[config.mk]
export PLATFORM = asap7
export DESIGN_NAME = glb_core_pcfg_dma
export DESIGN_NICKNAME = d
export VERILOG_FILES = /design/src/rtl/global_buffer_param.sv /design/src/rtl/global_buffer_pkg.sv /design/src/rtl/glb_pcfg_addr_gen.sv /design/src/rtl/glb_core_pcfg_dma.sv
export SDC_FILE = /design/constraint.sdc
export NUM_CORES = 1
export LEC_CHECK = 0
export BUFFER_PORTS_ARGS = -buffer_cell BUFx4_ASAP7_75t_R
export CAP_MARGIN = 20
export CORE_ASPECT_RATIO = 0.6
export CORE_MARGIN = 0.75
export CORE_UTILIZATION = 56
export CORNER = WC
export CTS_BUF_LIST = BUFx4_ASAP7_75t_R BUFx8_ASAP7_75t_R
export DETAILED_ROUTE_END_ITERATION = 12
export PLACE_DENSITY = 0.84
export SLEW_MARGIN = 20
export SYNTH_ARGS = -nofsm -noshare
export SYNTH_HDL_FRONTEND = slang
export SYNTH_SLANG_ARGS = --single-unit
[constraint.sdc]
# times in ps, capacitances in fF
create_clock -name clk -period 670 [get_ports clk]
set_input_delay 100.5 -clock clk [delete_from_list [all_inputs] [get_ports clk]]
set_output_delay 100.5 -clock clk [all_outputs]
set_load 1 [all_outputs]
[src/rtl/global_buffer_param.sv]
// Shared global-buffer widths, the parallel-config FSM encoding and the bank word stride.
package global_buffer_param;
  localparam int GLB_ADDR_WIDTH   = 22;
  localparam int BANK_DATA_WIDTH  = 64;
  localparam int CGRA_CFG_WIDTH   = 32;
  localparam int CNT_WIDTH        = 20;
  localparam int PCFG_BYTE_STRIDE = 8;

  typedef enum logic [1:0] {
    PCFG_IDLE = 2'd0,
    PCFG_RUN  = 2'd1,
    PCFG_DONE = 2'd2
  } pcfg_state_e;
endpackage

[src/rtl/global_buffer_pkg.sv]
// Global-buffer structured types built on the shared widths.
package global_buffer_pkg;
  import global_buffer_param::*;

  typedef struct packed {
    logic                      wr_en;
    logic [CGRA_CFG_WIDTH-1:0] addr;
    logic [CGRA_CFG_WIDTH-1:0] data;
  } cgra_cfg_t;
endpackage

[src/rtl/glb_pcfg_addr_gen.sv]
// Request side of the pcfg DMA: latches the aligned start address and issues one
// 8-byte read per cycle until the latched word count has been requested.
module glb_pcfg_addr_gen #(
  parameter int GLB_ADDR_WIDTH = global_buffer_param::GLB_ADDR_WIDTH,
  parameter int CNT_WIDTH      = global_buffer_param::CNT_WIDTH
) (
  input  logic                      clk,
  input  logic                      reset,
  input  logic                      start_i,
  input  logic                      run_i,
  input  logic [GLB_ADDR_WIDTH-1:0] start_addr_i,
  input  logic [CNT_WIDTH-1:0]      num_cfg_i,
  output logic                      rd_req_en_o,
  output logic [GLB_ADDR_WIDTH-1:0] rd_req_addr_o
);
  import global_buffer_param::PCFG_BYTE_STRIDE;

  localparam logic [GLB_ADDR_WIDTH-1:0] STRIDE = GLB_ADDR_WIDTH'(PCFG_BYTE_STRIDE);

  logic [GLB_ADDR_WIDTH-1:0] addr_q, addr_d;
  logic [CNT_WIDTH-1:0]      iss_q, iss_d;

  assign rd_req_en_o   = run_i && (iss_q < num_cfg_i);
  assign rd_req_addr_o = addr_q;

  // The address adder simply rolls over, giving the modulo-2^GLB_ADDR_WIDTH wrap.
  always_comb begin
    addr_d = addr_q;
    iss_d  = iss_q;
    if (start_i) begin
      addr_d = start_addr_i & ~(STRIDE - GLB_ADDR_WIDTH'(1));
      iss_d  = '0;
    end else if (rd_req_en_o) begin
      addr_d = addr_q + STRIDE;
      iss_d  = iss_q + CNT_WIDTH'(1);
    end
  end

  always_ff @(posedge clk) begin
    if (reset) begin
      addr_q <= '0;
      iss_q  <= '0;
    end else begin
      addr_q <= addr_d;
      iss_q  <= iss_d;
    end
  end
endmodule

[src/rtl/glb_core_pcfg_dma.sv]
// Parallel-configuration DMA: streams 64-bit bitstream words from bank memory into
// CGRA config writes. Optional cycle counter is built when GLB_PCFG_PERF_EN is defined.
module glb_core_pcfg_dma #(
  parameter int GLB_ADDR_WIDTH  = global_buffer_param::GLB_ADDR_WIDTH,
  parameter int BANK_DATA_WIDTH = global_buffer_param::BANK_DATA_WIDTH,
  parameter int CNT_WIDTH       = global_buffer_param::CNT_WIDTH,
  parameter int CGRA_CFG_WIDTH  = global_buffer_param::CGRA_CFG_WIDTH
) (
  input  logic                       clk,
  input  logic                       reset,
  input  logic [GLB_ADDR_WIDTH-1:0]  cfg_pcfg_start_addr,
  input  logic [CNT_WIDTH-1:0]       cfg_pcfg_num_cfg,
  input  logic                       pcfg_start_pulse,
  output logic                       rd_req_en,
  output logic [GLB_ADDR_WIDTH-1:0]  rd_req_addr,
  input  logic                       rd_res_valid,
  input  logic [BANK_DATA_WIDTH-1:0] rd_res_data,
  output logic                       cgra_cfg_wr_en,
  output logic [CGRA_CFG_WIDTH-1:0]  cgra_cfg_addr,
  output logic [CGRA_CFG_WIDTH-1:0]  cgra_cfg_data,
  output logic                       pcfg_busy,
  output logic                       pcfg_done_pulse,
  output logic [31:0]                pcfg_cycle_cnt
);
  import global_buffer_param::pcfg_state_e;
  import global_buffer_param::PCFG_IDLE;
  import global_buffer_param::PCFG_RUN;
  import global_buffer_param::PCFG_DONE;
  import global_buffer_pkg::cgra_cfg_t;

  pcfg_state_e          state_q, state_d;
  logic [CNT_WIDTH-1:0] num_q, num_d;
  logic [CNT_WIDTH-1:0] rcv_q, rcv_d;
  cgra_cfg_t            cfg_q, cfg_d;

  logic accept, res_fire, last_rcv;

  assign accept   = (state_q == PCFG_IDLE) && pcfg_start_pulse;
  assign res_fire = (state_q == PCFG_RUN) && rd_res_valid;
  // In RUN num_q is non-zero, so rcv_q + 1 never overflows the counter width.
  assign last_rcv = res_fire && ((rcv_q + CNT_WIDTH'(1)) == num_q);

  glb_pcfg_addr_gen #(
    .GLB_ADDR_WIDTH(GLB_ADDR_WIDTH),
    .CNT_WIDTH     (CNT_WIDTH)
  ) u_addr_gen (
    .clk          (clk),
    .reset        (reset),
    .start_i      (accept),
    .run_i        (state_q == PCFG_RUN),
    .start_addr_i (cfg_pcfg_start_addr),
    .num_cfg_i    (num_q),
    .rd_req_en_o  (rd_req_en),
    .rd_req_addr_o(rd_req_addr)
  );

  always_ff @(posedge clk) begin
    if (reset) begin
      state_q <= PCFG_IDLE;
      num_q   <= '0;
      rcv_q   <= '0;
      cfg_q   <= '0;
    end else begin
      state_q <= state_d;
      num_q   <= num_d;
      rcv_q   <= rcv_d;
      cfg_q   <= cfg_d;
    end
  end

  always_comb begin
    state_d = state_q;
    unique case (state_q)
      PCFG_IDLE: if (accept) state_d = (cfg_pcfg_num_cfg == '0) ? PCFG_DONE : PCFG_RUN;
      PCFG_RUN:  if (last_rcv) state_d = PCFG_DONE;
      PCFG_DONE: state_d = PCFG_IDLE;
      default:   state_d = PCFG_IDLE;
    endcase
  end

  always_comb begin
    num_d       = num_q;
    rcv_d       = rcv_q;
    cfg_d       = cfg_q;
    cfg_d.wr_en = res_fire;
    if (accept) begin
      num_d = cfg_pcfg_num_cfg;
      rcv_d = '0;
    end
    if (res_fire) begin
      rcv_d      = rcv_q + CNT_WIDTH'(1);
      cfg_d.addr = rd_res_data[63:32];
      cfg_d.data = rd_res_data[31:0];
    end
  end

  always_comb begin
    pcfg_busy       = (state_q != PCFG_IDLE);
    pcfg_done_pulse = (state_q == PCFG_DONE);
    cgra_cfg_wr_en  = cfg_q.wr_en;
    cgra_cfg_addr   = cfg_q.addr;
    cgra_cfg_data   = cfg_q.data;
  end

`ifdef GLB_PCFG_PERF_EN
  logic [31:0] cyc_q, cyc_d;

  always_comb begin
    cyc_d = cyc_q;
    if (accept) cyc_d = '0;
    else if ((state_q != PCFG_IDLE) && (cyc_q != 32'hFFFF_FFFF)) cyc_d = cyc_q + 32'd1;
  end

  always_ff @(posedge clk) begin
    if (reset) cyc_q <= '0;
    else       cyc_q <= cyc_d;
  end

  assign pcfg_cycle_cnt = cyc_q;
`else
  assign pcfg_cycle_cnt = '0;
`endif
endmodule

==> flow_summary.yaml, run 1 <==
setup_path:
  cp-endpoint: "rd_req_en"
  path_buf_inv: 3
  crit_family: "compound AO/OA/AOI/OAI gates"
  regToRegEndpoint: "u_addr_gen.rd_req_addr_o[17]$_SDFFE_PP0P_"
  r2r_cells: 10
  cp-end-kind: "output pin"
  reg2reg_from: "u_addr_gen.iss_q[7]$_SDFFE_PP0P_"
  cp-startpoint: "u_addr_gen.iss_q[7]$_SDFFE_PP0P_"
  reg2reg_setup_slack_ps: 63
  critical_path.max_fanout: 14
  critPathMaxStageDelay_ps: 96
  cp.depth: 8
  worstSetupStartpointType: "flop"
  cpMaxStageDelayCell: "DFFHQNx1"
  arrival_ps: 552
  critical_path.cell_chain: "BUFx3, OAI22x1, AO222x2, OA211x2, OR5x1, AND2x4, INVx6, BUFx4f"
  cp_data_required_time_ps: 570
  criticalPathCategory: "flop to output pin"
clock_tree:
  cts_buffers: 17
  clk_latency_ps: 117
  htreeDepth: 4
  cts_tree: "built"
  clk_pin_slew_ps: 26
  postCtsHoldBufs: 0
  clock_sinks: 146
  clock_path_buffers: 2
  ctsRootBufferMaster: "BUFx4"
route:
  m2_length_um: 985
  m4_length_um: 385
  avgViaCountPerCell: 7.32
  num_vias: 8888
  wl_per_cell_um: 2.04
  top_layer_used: "M5"
  dr_wl_m3_um: 988
  drt-pass1-iter-count: 4
  totalWireLength_mm: 2.47
  drc_errors: 0
  ant_nets: 0
  drt_iter0_drc: 282
sta:
  setup_viol: 0
  worst_slew_pin_slew_ps: 224
  report.final.hold_viol_count: 0
  finalCritPeriodShare: 0.974
  maxSlewHeadroom: 0.299
  fin_setup_tns_ps: 0
  final-max-slew-violation-count: 0
  post-route-min-period_ps: 653
  timing.hold.ws_ps: 30.3
  fin_skew_ps: 8.56
  max_freq_mhz: 1530
  rsz0062_at_grt: "no"
finish:
  final_common_cell: "BUFx4"
  fin_nets: 1231
  drive_gt1_frac: 0.484
  diodes: 0
  final_cell_area_um2: 139
  stdcell_count: 1214
  syn_to_final_growth_pct: 15.0
  layout_common_cells: "BUFx4, DFFHQNx1, INVx1, OA211x2, OR2x2"
  fillCellCount: 1055
synthesis:
  synth_seq_area_share: 0.351
  ys_types: 43
  netlist_area_um2: 121
  synthFlopType: "DFFHQNx1"
  avgSynthCellArea_um2: 0.120
  ys_seq_elements: 146
  ys_warn_count: 1
  synth-async-reset-ratio: 0
  netlist_instances: 1011
grt:
  overflow: 0
  first_global_vias: 8042
  gr-usage-all-layers: 0.112
  grt_pass1_wl_mm: 3.83
  grt_max_degree: 68
die:
  start_util: 0.577
  core_um2: 210
  die_w_um: 20.5
  dieArea_um2: 264
  die_height_um: 12.9
  pin_count: 232
  core.rowCount: 41
pwr:
  leakage_nw: 1930
  irDropWorstVdd_v: 0.00171
  powerDensity_nw_per_um2: 3700
  finalPower_uw: 515
job:
  max_cap_violations: 0
place:
  dpl.cell_count: 1158
  hpwlAfterDp_mm: 1.82
  globalplace.congestion: 0.548
  io_buffers: 193
  placed_area_um2: 133
min_path:
  min_path_type: "input port to flop"
run_status:
  status: "complete, no violations"
==> where the power goes <==
part	leakage, nW	internal (mW)	switching, mW
sequential	387	0.222	0.00922
clock	76.6	0.0835	0.0751
combinational	1470	0.0701	0.0527
==> final cells by class <==
cell class / count / area (µm²) / share of cell area
timing repair buffer: 240 / 23.7 / 0.170
tap: 82 / 2.39 / 0.0172
inverter: 138 / 6.21 / 0.0446
tie: 35 / 1.53 / 0.0110
multi-input combinational: 543 / 58.7 / 0.421
clock inverter: 9 / 0.700 / 0.00502
sequential: 146 / 42.6 / 0.306
clock buffer: 21 / 3.53 / 0.0253
==> logic make-up (layout without fill, tap and decap cells) <==
logic type | count (synthesis) | after routing | synth area share
simple gates | 259 | 259 | 0.193
fa+ha+maj | 2 | 2 | 0.00217
compound gates | 237 | 237 | 0.229
other cells | 1 | 35 | 0.000361
flops | 146 | 146 | 0.351
buf+inv | 321 | 408 | 0.164
xor+xnor | 45 | 45 | 0.0601
==> flip-flops by register name (all words and copies together) (netlist names) <==
signal,cells
num_q,20
cgra_cfg_addr,32
rcv_q,20
cgra_cfg_wr_en,1
u_addr_gen.iss_q,20
u_addr_gen.rd_req_addr_o,19
state_q,2
cgra_cfg_data,32
==> tightest hold or removal path, cell delays in order <==
cell,delay (ps)
BUFx4,35
AOI22x1,17
AOI21x1,15
==> cells in the mapped netlist, types with 5 or more instances <==
cell type	count	area [µm²]
BUFx2	173	12.6
DFFHQNx1	146	42.6
INVx1	137	5.99
OA211x2	101	11.8
OR2x2	84	7.35
OR3x1	43	3.76
AO21x1	40	3.50
NAND2x1	35	3.06
XNOR2x2	29	4.65
NOR2x1	28	2.45
AND3x1	26	2.27
OA21x2	19	1.94
OR4x1	17	1.74
AOI21x1	14	1.63
AO32x1	13	1.52
AO22x1	12	1.57
OAI21x1	12	1.40
XOR2x2	12	1.92
AND2x2	10	0.875
OR5x1	10	1.17
AOI211x1	5	0.875
BUFx6f	5	0.729
==> worst min path at each step <==
stage                                           start                                        end  slack (ps)  cells after the start
floorplan           u_addr_gen.iss_q[19]$_SDFFE_PP0P_          u_addr_gen.iss_q[19]$_SDFFE_PP0P_          74                      1
global placement    u_addr_gen.iss_q[19]$_SDFFE_PP0P_          u_addr_gen.iss_q[19]$_SDFFE_PP0P_          77                      1
detailed placement  u_addr_gen.iss_q[19]$_SDFFE_PP0P_          u_addr_gen.iss_q[19]$_SDFFE_PP0P_          77                      1
CTS                           cfg_pcfg_start_addr[14]  u_addr_gen.rd_req_addr_o[14]$_SDFFE_PP0P_          26                      3
global route                  cfg_pcfg_start_addr[14]  u_addr_gen.rd_req_addr_o[14]$_SDFFE_PP0P_          21                      3
finish                        cfg_pcfg_start_addr[14]  u_addr_gen.rd_req_addr_o[14]$_SDFFE_PP0P_          30                      3
==> per-stage QoR <==
stage | util | setup slack (ps)
2_1_floorplan | - | 75.2
3_3_place_gp | 0.632 | 68.3
3_5_place_dp | 0.632 | 65.8
4_1_cts | 0.659 | 1.90
5_1_grt | 0.664 | 0.943
6_report | 0.664 | 17.3
==> metal layers <==
layer	vias up	global-route usage
M7	-	0
M6	0	0
M5	0	0.0323
M4	142	0.0634
M3	673	0.185
M2	4613	0.278
M1	3460	-
==> repair_timing <==
item	4_1_cts	5_1_grt
pin swaps	1	1
setup buffers	15	9
resized for setup	10	1
endpoints found under the setup margin	1	1
No activity file was read; power rests on OpenSTA's default activity.
==> run 2: changes to the inputs <==
--- a/config.mk
+++ b/config.mk
@@ -7,13 +7,13 @@
 export LEC_CHECK = 0
 export BUFFER_PORTS_ARGS = -buffer_cell BUFx4_ASAP7_75t_R
 export CAP_MARGIN = 20
-export CORE_ASPECT_RATIO = 0.6
+export CORE_ASPECT_RATIO = 0.8
 export CORE_MARGIN = 0.75
-export CORE_UTILIZATION = 56
+export CORE_UTILIZATION = 55
 export CORNER = WC
 export CTS_BUF_LIST = BUFx4_ASAP7_75t_R BUFx8_ASAP7_75t_R
 export DETAILED_ROUTE_END_ITERATION = 12
-export PLACE_DENSITY = 0.84
+export PLACE_DENSITY = 0.82
 export SLEW_MARGIN = 20
 export SYNTH_ARGS = -nofsm -noshare
 export SYNTH_HDL_FRONTEND = slang
==> flow_summary.yaml, run 2 (same netlist as run 1, synthesis figures left out) <==
sta:
  final-max-slew-violation-count: 0
  report.final.hold_viol_count: 0
  max_freq_mhz: 1540
  worst_slew_pin_slew_ps: 213
  fin_skew_ps: 8.75
  rsz0062_at_grt: "no"
  post-route-min-period_ps: 649
  fin_setup_tns_ps: 0
  finalCritPeriodShare: 0.969
  maxSlewHeadroom: 0.334
  setup_viol: 0
finish:
  diodes: 0
  syn_to_final_growth_pct: 16.5
  fillCellCount: 1096
  stdcell_count: 1224
  fin_nets: 1225
  layout_common_cells: "BUFx4, DFFHQNx1, INVx1, OA211x2, OR2x2"
  final_common_cell: "BUFx4"
  drive_gt1_frac: 0.481
die:
  pin_count: 232
  core_um2: 215
  start_util: 0.564
  core.rowCount: 48
  dieArea_um2: 267
  die_height_um: 14.8
  die_w_um: 18.1
clock_tree:
  clock_path_buffers: 2
  clock_sinks: 146
  postCtsHoldBufs: 0
  ctsRootBufferMaster: "BUFx4"
  htreeDepth: 4
  cts_tree: "built"
  clk_latency_ps: 118
  clk_pin_slew_ps: 28
  cts_buffers: 17
grt:
  first_global_vias: 7981
  gr-usage-all-layers: 0.114
  grt_max_degree: 76
  overflow: 0
  grt_pass1_wl_mm: 3.91
setup_path:
  arrival_ps: 549
  criticalPathCategory: "flop to output pin"
  worstSetupStartpointType: "flop"
  cp_data_required_time_ps: 570
  critical_path.max_fanout: 8
  cp-end-kind: "output pin"
route:
  totalWireLength_mm: 2.54
  drc_errors: 0
  drt-pass1-iter-count: 4
  drt_iter0_drc: 240
  dr_wl_m3_mm: 1.13
  m4_length_um: 305
  m2_length_um: 965
  wl_per_cell_um: 2.08
  num_vias: 8815
  avgViaCountPerCell: 7.20
  ant_nets: 0
place:
  globalplace.congestion: 0.570
  dpl.cell_count: 1169
  hpwlAfterDp_mm: 1.82
  io_buffers: 193
pwr:
  leakage_nw: 1940
  powerDensity_nw_per_um2: 3740
  irDropWorstVdd_v: 0.00240
run_status:
  status: "complete, no violations"
min_path:
  min_path_type: "input port to flop"
job:
  max_cap_violations: 0
## run 2: cell types whose count changed in the layout (fill, tap and decap cells not counted), sizes merged
cell,previous run,this run
BUF,261,251
CKINVDC,0,7
INV,147,146
## run 2: cell type report
cell class / count / area, µm² / area share
sequential: 146 / 42.6 / 0.302
tap: 96 / 2.80 / 0.0198
tie: 35 / 1.53 / 0.0108
clock inverter: 15 / 3.12 / 0.0221
timing repair buffer: 234 / 23.3 / 0.165
multi-input combinational: 543 / 58.7 / 0.416
inverter: 138 / 6.20 / 0.0439
clock buffer: 17 / 2.90 / 0.0206
## run 2: path summary, 6_finish.rpt
kind                                      from                                        end  slack (ps)  depth (start not counted)
max reg2reg              num_q[7]$_SDFFE_PP0P_  u_addr_gen.rd_req_addr_o[17]$_SDFFE_PP0P_          57                         10
min                    cfg_pcfg_start_addr[14]  u_addr_gen.rd_req_addr_o[14]$_SDFFE_PP0P_          26                          3
min reg2reg  u_addr_gen.iss_q[19]$_SDFFE_PP0P_          u_addr_gen.iss_q[19]$_SDFFE_PP0P_          82                          1
max                      num_q[7]$_SDFFE_PP0P_                                  rd_req_en          21                          8
## run 2: layer usage
| metal | global-route usage | part of all wire | up-vias |
|---|---|---|---|
| M5 | 0.0354 | 0.054 | 4 |
| M2 | 0.280 | 0.38 | 4569 |
| M7 | 0 | 0 | - |
| M4 | 0.0332 | 0.12 | 156 |
| M6 | 0 | 0 | 0 |
| M1 | - | - | 3449 |
| M3 | 0.210 | 0.45 | 637 |
## run 2: power by group
group / total, mW / switching (mW) / internal [mW]
registers: 0.232 / 0.00957 / 0.222
clock network: 0.172 / 0.0930 / 0.0788
logic: 0.124 / 0.0526 / 0.0697
## run 2: repair_timing
action	4_1_cts	5_1_grt
endpoints found under the setup margin	1	1
setup buffers	12	9
pin swaps	1	3
resized for setup	8	2
## run 2: through the flow
stage	total power [mW]	area [µm²]	worst slack, ps	hold slack (ps)	util
finish	0.528	141	20.9	26.2	0.657
global route	0.542	141	2.01	18.3	0.657
CTS	0.526	140	3.81	23.0	0.651
detailed placement	0.358	133	61.9	78.6	0.618
global placement	0.357	133	66.2	77.4	0.618
floorplan	0.333	123	75.2	74.4	-
## run 2: critical path: stages, from the launching register on
cell      delay [ps]
DFFHQNx1          99
INVx2             28
OAI22x1           22
AO222x2           66
OA211x2           50
OR5x1             81
AND2x4            42
INVx6             16
BUFx4f            26
==> run 3: changes to the inputs <==
==> constraint.sdc (replaced) <==
# times in ps, capacitances in fF
create_clock -name clk -period 670 [get_ports clk]
set_input_delay 201 -clock clk [delete_from_list [all_inputs] [get_ports clk]]
set_output_delay 201 -clock clk [all_outputs]
set_load 1 [all_outputs]
==> flow_summary.yaml, run 3 (same netlist as run 1, synthesis figures left out) <==
run_status:
  status: "finished with violations"
  violations: "setup timing"
clock_tree:
  ctsRootBufferMaster: "BUFx4"
  clk_latency_ps: 117
  clk_pin_slew_ps: 28
  htreeDepth: 4
  cts_buffers: 17
  clock_path_buffers: 2
  clock_sinks: 146
  cts_tree: "built"
sta:
  worst_slew_pin_slew_ps: 210
  final-max-slew-violation-count: 0
  fin_skew_ps: 8.20
  rsz0062_at_grt: "yes"
  finalCritPeriodShare: 1.11
  post-route-min-period_ps: 743
  setup_ws_ps: -73.0
  maxSlewHeadroom: 0.344
  fin_setup_tns_ps: -73.0
  setup_viol: 1
  report.final.hold_viol_count: 0
  max_freq_mhz: 1350
finish:
  syn_to_final_growth_pct: 16.0
  fin_nets: 1221
  final_common_cell: "BUFx4"
  diodes: 0
  final_cell_area_um2: 140
  stdcell_count: 1220
  layout_common_cells: "BUFx4, DFFHQNx1, INVx1, OA211x2, OR2x2"
  drive_gt1_frac: 0.478
  finish.utilization: 0.654
route:
  avgViaCountPerCell: 7.24
  totalWireLength_mm: 2.53
  drt-pass1-iter-count: 4
  drc_errors: 0
  num_vias: 8829
  ant_nets: 0
  wl_per_cell_um: 2.07
  drt_iter0_drc: 262
die:
  core.rowCount: 48
  pin_count: 232
  dieArea_um2: 267
  start_util: 0.564
  core_um2: 215
  die_height_um: 14.8
  die_w_um: 18.1
grt:
  first_global_vias: 8040
  gr-usage-all-layers: 0.115
  grt_pass1_wl_mm: 3.96
  grt_max_degree: 51
  overflow: 0
place:
  dp_slack_ps: 27.7
  globalplace.congestion: 0.564
  dpl.cell_count: 1184
  placed_area_um2: 134
  hpwlAfterDp_mm: 1.89
  io_buffers: 193
setup_path:
  cp-end-kind: "output pin"
  critical_path.max_fanout: 3
  worstSetupStartpointType: "flop"
  criticalPathCategory: "flop to output pin"
  arrival_ps: 542
  reg2reg_setup_slack_ps: 41
  cp_data_required_time_ps: 469
pwr:
  intPower_uw: 368
  seqPwrFrac: 0.442
  powerDensity_nw_per_um2: 3730
  irDropWorstVdd_v: 0.00200
  switchingPower_uw: 154
  switching_share: 0.294
  clockPowerShare: 0.327
  leakage_nw: 1920
  comb_power_share: 0.231
job:
  max_cap_violations: 0
min_path:
  min_path_type: "flop to flop"
## run 3: changes by cell type in the layout (fill, tap and decap cells not counted), moves of 2 or more
| cell | before | now |
|---|---|---|
| CKINVDCx5p33 | 3 | 6 |
| BUFx12f | 2 | 0 |
| INVx5 | 2 | 0 |
| CKINVDCx6p67 | 2 | 0 |
| BUFx5 | 2 | 0 |
| INVx4 | 0 | 2 |
## run 3: final timing paths
path	start	end	cells past startpoint
min reg2reg	u_addr_gen.iss_q[19]$_SDFFE_PP0P_	u_addr_gen.iss_q[19]$_SDFFE_PP0P_	1
max	u_addr_gen.iss_q[7]$_SDFFE_PP0P_	rd_req_en	8
min	u_addr_gen.iss_q[19]$_SDFFE_PP0P_	u_addr_gen.iss_q[19]$_SDFFE_PP0P_	1
max reg2reg	u_addr_gen.iss_q[1]$_SDFFE_PP0P_	u_addr_gen.rd_req_addr_o[18]$_SDFFE_PP0P_	10
## run 3: worst max-delay path: stages, from the launching register on
cell and delay [ps]:
DFFHQNx1 99, BUFx3 41, NAND2x1 16, AO222x2 65, OA211x2 51, OR5x1 80
AND2x4 40, INVx3 12, BUFx6f 22
## run 3: through the flow
step | power [mW] | hold WS, ps
floorplan | 0.333 | 74.4
global placement | 0.358 | 77.1
detailed placement | 0.359 | 77.8
CTS | 0.526 | 77.9
global route | 0.539 | 81.4
finish | 0.524 | 79.0
## run 3: layer usage
layer | global-route usage | vias to the layer above | routed length [µm]
M1 | - | 3440 | -
M2 | 0.279 | 4595 | 965
M3 | 0.215 | 636 | 1120
M4 | 0.0378 | 156 | 313
M5 | 0.0307 | 2 | 134
M6 | 0 | 0 | 0
M7 | 0 | - | 0
## run 3: timing repair
| item | in CTS | in global routing |
|---|---|---|
| hold endpoints to repair | 0 | 0 |
| hold buffers | 0 | 0 |
| gates cloned | 0 | 0 |
| setup endpoints to repair | 1 | 1 |
| setup buffers | 4 | 0 |
| resized for setup | 6 | 0 |
| pin swaps | 5 | 0 |
## run 3: area by class of cell
| type | instances | area, µm² |
|---|---|---|
| flip-flops and latches | 146 | 42.6 |
| repair buffers | 230 | 22.6 |
| fillers | 1067 | 74.4 |
| tie cells | 35 | 1.53 |
| inverters | 138 | 6.14 |
| clock buffers | 17 | 2.90 |
| multi-input cells | 543 | 58.7 |
| clock inverters | 15 | 3.28 |
| well taps | 96 | 2.80 |
## run 3: power by group through the flow
| stage | clock, mW | combinational [mW] | sequential, mW |
|---|---|---|---|
| CTS | 0.173 | 0.121 | 0.232 |
| floorplan | 0 | 0.0947 | 0.238 |
| global route | 0.180 | 0.126 | 0.233 |
| global placement | 0 | 0.119 | 0.239 |
| detailed placement | 0 | 0.120 | 0.239 |
| finish | 0.171 | 0.121 | 0.232 |
